===== src/rtl/demux_1x4_nbit_reg.sv =====
// ============================================================================
// demux_1x4_nbit_reg
// ----------------------------------------------------------------------------
// Registered 1-to-4 demultiplexer. One producer pushes N-bit words through a
// valid/ready handshake; each word lands in one of four single-entry holding
// registers (channels A/B/C/D), each with its own valid flag and consumer ack.
// The destination is either the explicit select S or an internal round-robin
// pointer (AUTO=1). It serves as the fan-out stage that feeds four consumers
// from one producer.
//
// Parameters:
//   n          data width of the input and of every channel (n >= 1)
//
// Ports:
//   CLK        system clock, all state changes on the rising edge
//   RST_N      synchronous active-low reset
//   X          input data word
//   X_VALID    producer presents a word on X
//   X_READY    block accepts X this cycle (combinational, independent of X_VALID)
//   S          explicit channel select, 00=A 01=B 10=C 11=D
//   AUTO       1 = route to the round-robin pointer, 0 = route by S
//   A,B,C,D    channel holding registers
//   V          channel valid flags, V[0]=A .. V[3]=D
//   ACK        per-channel consumer acknowledge
//   PTR        current round-robin pointer
//   STALL_CNT  saturating count of stalled input cycles (only when the
//              DEMUX_STALL_CNT_EN macro is defined)
//
// Optional feature macro: DEMUX_STALL_CNT_EN
// ============================================================================
module demux_1x4_nbit_reg #(
    parameter int n = 8
) (
    input  logic         CLK,
    input  logic         RST_N,
    input  logic [n-1:0] X,
    input  logic         X_VALID,
    output logic         X_READY,
    input  logic [1:0]   S,
    input  logic         AUTO,
    output logic [n-1:0] A,
    output logic [n-1:0] B,
    output logic [n-1:0] C,
    output logic [n-1:0] D,
    output logic [3:0]   V,
    input  logic [3:0]   ACK,
    output logic [1:0]   PTR
`ifdef DEMUX_STALL_CNT_EN
    ,
    output logic [7:0]   STALL_CNT
`endif
);

    logic [n-1:0] chan_data [4];
    logic [3:0]   chan_valid;
    logic [1:0]   rr_ptr;
    logic [1:0]   target;
    logic         transfer;

    // The target channel and the ready signal are purely combinational so a
    // producer may change S or AUTO while stalled and see the new routing in
    // the same cycle. A full target can still accept when it is being acked
    // in the same cycle, giving one word per cycle per channel.
    always_comb begin
        target   = AUTO ? rr_ptr : S;
        X_READY  = RST_N & (~chan_valid[target] | ACK[target]);
        transfer = X_VALID & X_READY;
    end

    // Channel holding registers. Only the target channel loads on a transfer;
    // an ack only clears the valid flag and leaves stale data in place.
    // A transfer into an acked channel wins, so its valid flag stays set.
    always_ff @(posedge CLK) begin
        if (!RST_N) begin
            for (int i = 0; i < 4; i++) begin
                chan_data[i]  <= '0;
                chan_valid[i] <= 1'b0;
            end
        end else begin
            for (int i = 0; i < 4; i++) begin
                if (transfer && (target == 2'(i))) begin
                    chan_data[i]  <= X;
                    chan_valid[i] <= 1'b1;
                end else if (ACK[i]) begin
                    chan_valid[i] <= 1'b0;
                end
            end
        end
    end

    // Round-robin pointer advances only on transfers made in AUTO mode.
    // A stalled pointer channel blocks the input; no skipping is done.
    always_ff @(posedge CLK) begin
        if (!RST_N) begin
            rr_ptr <= 2'b00;
        end else if (transfer && AUTO) begin
            rr_ptr <= rr_ptr + 2'b01;
        end
    end

`ifdef DEMUX_STALL_CNT_EN
    logic [7:0] stall_cnt;

    // Counts cycles where the producer offered a word that was refused,
    // saturating at all ones; only reset clears it.
    always_ff @(posedge CLK) begin
        if (!RST_N) begin
            stall_cnt <= 8'h00;
        end else if (X_VALID && !X_READY && (stall_cnt != 8'hFF)) begin
            stall_cnt <= stall_cnt + 8'h01;
        end
    end

    assign STALL_CNT = stall_cnt;
`endif

    assign A   = chan_data[0];
    assign B   = chan_data[1];
    assign C   = chan_data[2];
    assign D   = chan_data[3];
    assign V   = chan_valid;
    assign PTR = rr_ptr;

endmodule


===== config.mk =====
export PLATFORM = ihp-sg13g2
export DESIGN_NAME = demux_1x4_nbit_reg
export DESIGN_NICKNAME = d
export VERILOG_FILES = /design/src/rtl/demux_1x4_nbit_reg.sv
export SDC_FILE = /design/constraint.sdc
export NUM_CORES = 1
export LEC_CHECK = 0
export ABC_AREA = 1
export ABC_CLOCK_PERIOD_IN_PS = 1100
export BUFFER_PORTS_ARGS = -buffer_cell sg13g2_buf_4
export CAP_MARGIN = 25
export CORE_MARGIN = 22
export CORE_UTILIZATION = 25
export DETAILED_ROUTE_END_ITERATION = 6
export HOLD_SLACK_MARGIN = 0.1
export PLACE_DENSITY = 0.51
export SYNTH_ARGS = -nofsm -noshare
export SYNTH_HDL_FRONTEND = slang
export SYNTH_SLANG_ARGS = --single-unit

===== constraint.sdc =====
create_clock -name CLK -period 1.1 [get_ports CLK]
set_input_delay 0.11 -clock CLK [delete_from_list [all_inputs] [get_ports CLK]]
set_output_delay 0.11 -clock CLK [all_outputs]
set_load 0.05 [all_outputs]

# After elaboration in Yosys (flattened, before gate mapping)
# Memories as Yosys holds them, arrays and structs flattened.
# Cells that the tools add are included.
[word_totals]
reg_bits = 6
ram_bits = 32
in_bits = 18
output_inout_bits = 39
wordCells = 59
mem_count = 1
[op_classes]
add_sub_neg = 1
order_cmp = 1
n_eq_ne = 3
mux = 30
bitwise_logic = 8
n_reduce_logical = 10
[memory_table]
columns = ["name", "words", "width", "read_ports", "rd_clocked_by_memory_dff", "write_ports", "line", "rtl"]
rows = [
  ["chan_data", 4, 8, 4, 0, 4, "54", "logic [n-1:0] chan_data [4];"],
]
[op_table]
columns = ["op", "n"]
rows = [
  ["2-to-1 mux 8 bit", 4],
  ["2-to-1 mux 1 bit", 23],
  ["nonzero test 2 bit", 4],
  ["logical AND 1 bit", 5],
  ["OR 1 bit", 5],
  ["binary-select mux 1 bit (select 2 bit)", 2],
  ["== test 2 bit, second input constant", 2],
  ["less-than comparator 2 x 3 -> 1 bit, second input constant", 1],
  ["adder 2 x 1 -> 2 bit, second input constant", 1],
  ["bitwise AND 1 bit", 2],
  ["== test 2 x 1 -> 1 bit, second input constant", 1],
  ["zero test 2 bit", 1],
  ["2-to-1 mux 2 bit", 1],
  ["NOT 1 bit", 1],
]

# Longest topological paths before layout
# Gate-level depths: netlist of the first run.
[logic_depth]
word_depth = 12
depth_mapped = 13

# Worst setup path before layout of the first run
# OpenSTA, ideal clock, no wires.
[synth_path]
path_type = "register -> register"
from = "reg rr_ptr[1], in the netlist PTR[1]"
to = "mem chan_data[1][0]"
setup_ps = 118
arrival_time_ps = 1324
t_required_ps = 982
setup_slack_ps = -342
stages_incl_launch_ff = 14
n_path_buf = 1
period_less_slack_ps = 1442
path_cell_list = "dfrbpq_1 inv_1 nand2_1 nand2_1 nand2_2 nor2b_1 nor2_2 nand2_2 a21oi_2 nand3_1 buf_4 inv_8 nand2_2 nand2_2"
[synth_lines]
columns = ["item", "line", "rtl"]
rows = [
  ["start: declaration", "56", "logic [1:0] rr_ptr;"],
  ["start signal: assignment", "97", "rr_ptr <= rr_ptr + 2'b01;"],
  ["end: declaration", "54", ""],
]

# Worst setup path in the final report of the first run
[layout_path]
from = "reg rr_ptr[0], in the netlist PTR[0]"
to = "out X_READY"
[layout_via]
elab_chain_cells = 6
word_cells_on_any_way = 8
[layout_lines]
columns = ["item", "line", "rtl"]
rows = [
  ["2-to-1 mux 2 bit (*)", "65", "target = AUTO ? rr_ptr : S;"],
  ["binary-select mux 1 bit (select 2 bit)", "66", "X_READY = RST_N & (~chan_valid[target] | ACK[target]);"],
  ["2-to-1 mux 1 bit (implied by the code)", "66", ""],
  ["NOT 1 bit", "66", ""],
  ["OR 1 bit (*)", "66", ""],
  ["bitwise AND 1 bit (*)", "66", ""],
  ["end: declaration", "38", "output logic X_READY,"],
]
# Mark *: on every way between the ends. The rest lies on a longest branch, timed or not. The select of a mux whose other input is x is not followed.

==> metrics.cfg, run 1 <==
[place]
post-place-ws_ns=-0.195
dp_hpwl_mm=6.45
routabilityCongestion=0.514
portBuffers=56

[critical_path]
cp.required_ns=0.99
crit_path_max_fanout=6
worstSetupStartpointType=flip-flop
end_kind=output pin
cp.arrival_ns=1.15
path_class=reg -> out

[power_and_ir_drop]
seqPwrFrac_pct=64.1
vdd_drop_max_mv=6.34
clkPwrFrac_pct=22.7
comb_power_share_pct=13.2
intPower_mw=2.45
power_density_mw_per_mm2=570
switching_share_pct=19.1
leakagePower_nw=523
netSwitchingPower_uw=580
p_total_mw=3.04

[global_routing]
antenna_found_initial=0
grt_pass1_vias=1900
track_usage_pct=4.47
grt.overflow.total=0
grt_max_degree=9
grt_first_pass_wirelength_mm=12.5

[layout]
area_growth_pct=58.0
drive_gt1_share_pct=41.9
final_cell_mix=65 x buf_4, 57 x nand2_2, 40 x nand3_1
final_common_cell=buf_4
diodes=0
final_util_pct=40.6
nFillCells=840
nNetsFinal=373

[synthesis]
yosysUniqueCellTypes=18
ys_seq_area_share_pct=55.2
syn_area_per_cell_sq_um=16.1
ys.warnings.count=1
synth_area_sq_mm=0.00337
synth_area_leaders=dfrbpq_1 55%, nand2_1 13%, nand3_1 11%
syn_inst=209
synth_seq_cells=38
netlist.area_leader.share_pct=55.2
synth_top_area_cell=dfrbpq_1

[detailed_routing]
ant_nets=0
vias_per_cell=4.79
wl_per_cell_um=22.4
wirelength_mm=8.05
drcViolationCount=0
drtIter0Drc=70
num_vias=1723
dr.pass1.iters=4

[run]
cap_violations=0

[sta]
drv_fanout=0
rsz0062_at_grt=true
fin_worst_skew_ns=0.00446
whs_ns=0.118
finalHoldViolCount=0
slew_violations=0
finalSetupViolations=39
slew_headroom_pct=92.9
period_needed_ns=1.26
finalCritPeriodShare_pct=114
fmax_mhz=796
worst_pin_slew_ns=0.179
setup_slack_ns=-0.156

[clock_network]
htree_levels=3
insertion_delay_ns=0.23
cts-root-buf=buf_4
cts_sinks=38
path_clk_slew_ns=0.04
numCtsBuffers=9
clockBufferDepth=2
cts_tree=done

[floorplanning]
die_width_um=160
rows=30
pin_count=57
fp.coreArea_sq_mm=0.0131
die_area_sq_mm=0.0256
fp.dieH_um=160
nWellTaps=0
start_util_pct=25.7

[hold_path]
hp-class=in -> reg

[outcome]
status=complete, but fails checks
violations=setup timing

==> critical path: stages (launching register included) <==
cell and delay, ns:
dfrbpq_2 0.19, nand2_2 0.04, nand2_2 0.12, nor2_2 0.10
nand2_2 0.07, nand2_2 0.04, nor2_2 0.05, a21oi_2 0.11
buf_2 0.12, buf_8 0.09
==> power groups by stage <==
stage / Sequential [mW] / Combinational (mW) / Clock, mW
after floorplan: 2.04 / 0.111 / 0
after global placement: 1.97 / 0.357 / 0
after detailed placement: 1.97 / 0.357 / 0
after CTS: 1.95 / 0.399 / 0.723
after global routing: 1.95 / 0.432 / 0.784
final: 1.95 / 0.400 / 0.690
==> layout make-up <==
type                    count  area [sq um]  area share (%)
tie cells                  38           276            5.18
inverters                  15           142            2.66
clock inverters             2          10.9           0.204
clock buffers              14           167            3.13
multi-input cells         147          1410            26.5
repair buffers            106          1450            27.3
flip-flops and latches     38          1870            35.0
==> synth_stat cells <==
master     n
a21oi_2    1
nand3_1   40
nand2b_1   4
a21oi_1    5
nand2_2   23
nor2_1     2
nor3_1     1
nor2b_1    4
inv_8      4
buf_4      4
nand2_1   61
buf_1      4
tiehi      1
nor2_2     4
dfrbpq_1  38
inv_4      1
inv_1     10
nand4_1    2
==> worst paths after layout <==
kind                                      start               to  slack (ns)  cells after the start
worst max-delay path                     PTR[0]          X_READY       -0.16                      9
worst min-delay path                     ACK[0]             V[0]        0.12                      3
worst max register to register           PTR[0]  chan_data[2][5]       -0.15                     12
worst min register to register  chan_data[0][4]  chan_data[0][4]        0.30                      2
==> per-stage QoR <==
step / setup TNS (ns) / instances / area [sq um]
2_1_floorplan: -8.70 / 246 / 3740
3_3_place_gp: -5.01 / 325 / 4770
3_5_place_dp: -5.22 / 325 / 4770
4_1_cts: -4.20 / 360 / 5270
5_1_grt: -7.86 / 360 / 5330
6_report: -4.73 / 360 / 5330
==> metal layers <==
metal	wire length [um]	GRT usage, %	share of wire [%]	up-vias
Metal3	4010	8.00	50	11
Metal1	-	-	-	958
Metal4	44	0	0.55	0
Metal2	4000	10.1	50	754
Metal5	0	0	0	-
==> registers in the layout, indices dropped and copies added (netlist names) <==
register and count:
chan_data 32, V 4, PTR 2
==> logic make-up (layout without fill, tap and decap cells) <==
family	Yosys count	after routing	share of synthesized area (%)
AO/OA/AOI/OAI	6	6	1.78
buffers and inverters	23	137	6.67
flip-flops	38	38	55.2
other	1	38	0.215
AND/OR/NAND/NOR	141	141	36.1
==> timing repair <==
item,CTS,global route
setup buffers,8,2
pin swaps,8,9
gates cloned,0,0
setup endpoints to repair,39,39
endpoints found under the hold margin,35,0
hold buffers,12,0
resized for setup,12,10
(Power assumes the default switching activity.)
==> inputs of run 2 (changes only) <==
--- a/config.mk
+++ b/config.mk
@@ -10,10 +10,10 @@
 export BUFFER_PORTS_ARGS = -buffer_cell sg13g2_buf_4
 export CAP_MARGIN = 25
 export CORE_MARGIN = 22
-export CORE_UTILIZATION = 25
+export CORE_UTILIZATION = 30
 export DETAILED_ROUTE_END_ITERATION = 6
 export HOLD_SLACK_MARGIN = 0.1
-export PLACE_DENSITY = 0.51
+export PLACE_DENSITY = 0.58
 export SYNTH_ARGS = -nofsm -noshare
 export SYNTH_HDL_FRONTEND = slang
 export SYNTH_SLANG_ARGS = --single-unit
==> metrics.cfg, run 2 (synthesis gave the netlist of run 1 again) <==
[global_routing]
grt_pass1_vias=1891
track_usage_pct=5.19
grt_first_pass_wirelength_mm=12.4
antenna_found_initial=0
grt.overflow.total=0
grt_max_degree=9

[clock_network]
numCtsBuffers=9
path_clk_slew_ns=0.04
cts_tree=done
htree_levels=3
clockBufferDepth=2
cts-root-buf=buf_4
insertion_delay_ns=0.23
cts_sinks=38

[critical_path]
path_delay_family=simple AND/OR/NAND/NOR gates
cpMaxStageDelayCell=dfrbpq_2
cp-startpoint=PTR[1]
rr_endpoint=chan_data[0][2]
cp.arrival_ns=1.14
reg2reg_depth=12
rr_startpoint=PTR[1]
cp.required_ns=0.99
critical_path.most_common_cell=nand2_2
worstSetupStartpointType=flip-flop
critical_path.max_stage_delay_ns=0.20
path_class=reg -> out
crit_path_max_fanout=6
cp_num_buf_inv=2
end_kind=output pin
crit_path_cell_trace=nand2_2, nand2_2, nand2_2, nor2b_1, nor2_2, nand2_2, a21oi_2, buf_2, buf_8
r2r_setup_slack_ns=-0.14

[sta]
slew_headroom_pct=93.1
period_needed_ns=1.25
rsz0062_at_grt=true
worst_pin_slew_ns=0.173
finalSetupViolations=39
setup_slack_ns=-0.152
drv_fanout=0
fin_worst_skew_ns=0.00347
finalCritPeriodShare_pct=114
finalHoldViolCount=0
slew_violations=0
fmax_mhz=799

[detailed_routing]
dr.pass1.iters=4
wirelength_mm=8.00
drt-metal2-wl_mm=3.97
num_vias=1721
drtIter0Drc=43
ant_nets=0
vias_per_cell=4.82
routed-wl-metal4_um=77
wl_per_cell_um=22.4
drcViolationCount=0
wl_metal3_mm=3.96

[outcome]
violations=setup timing
status=complete, but fails checks

[hold_path]
worstHoldStart=ACK[0]
hold_end=V[0]
hold_path_depth=3
hp-class=in -> reg

[layout]
stdcell_count=357
area_growth_pct=56.9
nNetsFinal=370
fin_area_sq_mm=0.00529
drive_gt1_share_pct=40.9
largest_reg_flops=32
register_area_sq_mm=0.00187
largest-register=chan_data
nFillCells=651
final_common_cell=buf_4
final_cell_mix=65 x buf_4, 53 x nand2_2, 40 x nand3_1
diodes=0
multi_input_area_sq_mm=0.00140

[power_and_ir_drop]
leakagePower_nw=380
power_density_mw_per_mm2=575
p_total_mw=3.04
vdd_drop_max_mv=5.91

[floorplanning]
start_util_pct=31.3
fp.dieH_um=150
die_area_sq_mm=0.0225
fp.coreArea_sq_mm=0.0108
nWellTaps=0
pin_count=57
die_width_um=150
rows=27

[place]
placed_area_sq_mm=0.00477
post-place-ws_ns=-0.144
routabilityCongestion=0.509
dp_hpwl_mm=6.25
portBuffers=56
placed_cells=322

[run]
cap_violations=0

run 2: metrics by stage:
step / utilization, % / hold slack (ns) / TNS [ns]
2_1_floorplan: - / 0.206 / -8.70
3_3_place_gp: 44.2 / 0.286 / -4.55
3_5_place_dp: 44.2 / 0.288 / -4.24
4_1_cts: 48.2 / 0.101 / -3.76
5_1_grt: 49.1 / 0.111 / -7.67
6_report: 49.1 / 0.116 / -4.22
run 2: routing by layer:
layer / track usage [%] / vias up / part of all wire [%]
Metal4: 0 / 0 / 0.96
Metal3: 9.14 / 15 / 49
Metal2: 11.9 / 755 / 50
Metal5: 0 / - / 0
Metal1: - / 951 / -
run 2: how the worst max path moves through the flow:
stage                                  to  slack, ns  cells past startpoint
after floorplan           chan_data[1][0]      -0.25                     12
after global placement    chan_data[3][2]      -0.15                     13
after global routing              X_READY      -0.23                      9
final                             X_READY      -0.15                      9
after detailed placement  chan_data[3][5]      -0.14                     13
after CTS                         X_READY      -0.15                      9
run 2: worst reg2reg max path: cells and delay by family, from the launching register on:
| family | cells | stage delay, ns |
|---|---|---|
| simple gates | 9 | 0.62 |
| buf+inv | 2 | 0.20 |
| compound gates | 1 | 0.12 |
| flops | 1 | 0.20 |
run 2: cell type report:
class	count	area share (%)
Sequential cell	38	35.3
Clock buffer	14	3.16
Tie cell	38	5.21
Multi-Input combinational cell	147	26.5
Clock inverter	2	0.206
Inverter	15	2.67
Timing Repair Buffer	103	27.0
run 2: what timing repair did:
| action | in CTS | in global routing |
|---|---|---|
| endpoints found under the setup margin | 39 | 39 |
| gates resized for setup | 6 | 10 |
| pin swaps | 6 | 10 |
| hold buffers | 12 | 1 |
| setup buffers | 4 | 2 |
| hold endpoints to repair | 36 | 1 |
run 2: power by group:
group | internal [mW] | total [mW] | switching, mW
clock | 0.356 | 0.694 | 0.337
sequential | 1.93 | 1.95 | 0.0192
combinational | 0.173 | 0.402 | 0.229
==> inputs of run 3 (changes only) <==
--- a/config.mk
+++ b/config.mk
@@ -14,6 +14,7 @@
 export DETAILED_ROUTE_END_ITERATION = 6
 export HOLD_SLACK_MARGIN = 0.1
 export PLACE_DENSITY = 0.58
+export RECOVER_POWER = 100
 export SYNTH_ARGS = -nofsm -noshare
 export SYNTH_HDL_FRONTEND = slang
 export SYNTH_SLANG_ARGS = --single-unit
==> metrics.cfg, run 3 (synthesis gave the netlist of run 1 again) <==
[power_and_ir_drop]
leakagePower_nw=386
power_density_mw_per_mm2=601
vdd_drop_max_mv=7.21

[detailed_routing]
drt-metal2-wl_mm=4.02
drtIter0Drc=47
wl_metal3_mm=4.00
dr.pass1.iters=4
vias_per_cell=4.82
ant_nets=0
num_vias=1721
wl_per_cell_um=22.5
wirelength_mm=8.05
routed-wl-metal4_um=31
drcViolationCount=0

[floorplanning]
pin_count=57
nWellTaps=0
start_util_pct=31.3
fp.dieH_um=150
fp.coreArea_sq_mm=0.0108
die_width_um=150
die_area_sq_mm=0.0225
rows=27

[critical_path]
cp-startpoint=PTR[1]
crit_path_max_fanout=6
worstSetupStartpointType=flip-flop
path_class=reg -> out
cp.required_ns=0.99
end_kind=output pin
rr_startpoint=PTR[1]
cp.arrival_ns=1.14

[sta]
setup_slack_ns=-0.153
rsz0062_at_grt=true
finalCritPeriodShare_pct=114
slew_headroom_pct=90.6
finalHoldViolCount=0
whs_ns=0.116
fin_worst_skew_ns=0.00397
drv_fanout=0
fmax_mhz=798
finalSetupViolations=39
worst_pin_slew_ns=0.235
period_needed_ns=1.25
slew_violations=0
tns_ns=-4.24

[layout]
diodes=0
fin_area_sq_mm=0.00502
final_common_cell=buf_1
area_growth_pct=48.8
drive_gt1_share_pct=30.3
largest_reg_flops=32
nNetsFinal=370
largest-register=chan_data
final_cell_mix=66 x buf_1, 53 x nand2_2, 40 x nand3_1

[place]
dp_hpwl_mm=6.25
post-place-ws_ns=-0.144
routabilityCongestion=0.509
portBuffers=56
placed_area_sq_mm=0.00477

[clock_network]
path_clk_slew_ns=0.04
htree_levels=3
cts_tree=done
numCtsBuffers=9
clockBufferDepth=2
insertion_delay_ns=0.23
cts_sinks=38
cts-root-buf=buf_4

[hold_path]
hp-class=in -> reg
worstHoldStart=ACK[0]

[global_routing]
antenna_found_initial=0
grt.overflow.total=0
grt_first_pass_wirelength_mm=12.4
grt_max_degree=9
grt_pass1_vias=1891
track_usage_pct=5.19

[run]
cap_violations=0

[outcome]
status=complete, but fails checks
violations=setup timing

[run 3: changes by cell type in the layout (fill, tap and decap cells not counted)]
cell	delta
buf_1	+38
buf_4	-38
[run 3: critical path, cell delays in order (launching register included)]
cell      delay, ns
dfrbpq_2       0.20
nand2_2        0.05
nand2_2        0.08
nand3_1        0.13
nand2_1        0.08
nor2_2         0.06
a21oi_2        0.10
buf_2          0.12
buf_8          0.09
[run 3: final cells by class]
type | instances | area, sq um
clock inverters | 2 | 10.9
repair buffers | 103 | 1150
inverters | 15 | 142
tie cells | 38 | 276
multi-input cells | 147 | 1400
flip-flops and latches | 38 | 1870
clock buffers | 14 | 167
fillers | 683 | 5760
[run 3: metrics by stage]
stage                     cells  power (mW)  utilization, %
final                       357        3.01            46.5
after global routing        357        3.12            46.5
after CTS                   354        3.06            48.2
after detailed placement    322        2.33            44.2
after global placement      322        2.33            44.2
after floorplan             246        2.15               -
[run 3: power by group]
group | internal, mW | total, mW | switching (mW)
clock | 0.356 | 0.697 | 0.341
sequential | 1.93 | 1.94 | 0.0171
combinational | 0.142 | 0.371 | 0.228
total | 2.43 | 3.01 | 0.586
[run 3: final timing paths]
path	to	slack (ns)	depth (start not counted)
hold reg to reg	chan_data[0][5]	0.29	2
hold / removal	V[0]	0.12	3
setup reg to reg	chan_data[0][2]	-0.14	11
setup / recovery	X_READY	-0.15	8
[run 3: what timing repair did]
item / CTS / global route
hold buffers: 12 / 1
setup endpoints to repair: 39 / 39
gates resized for setup: 6 / 10
pin swaps: 6 / 10
setup buffers: 4 / 2
hold endpoints to repair: 36 / 1
[run 3: layer usage]
metal,vias up,global-route usage (%),share of wire [%]
Metal5,-,0,0
Metal4,0,0,0.39
Metal1,948,-,-
Metal3,8,9.14,50
Metal2,765,11.9,50
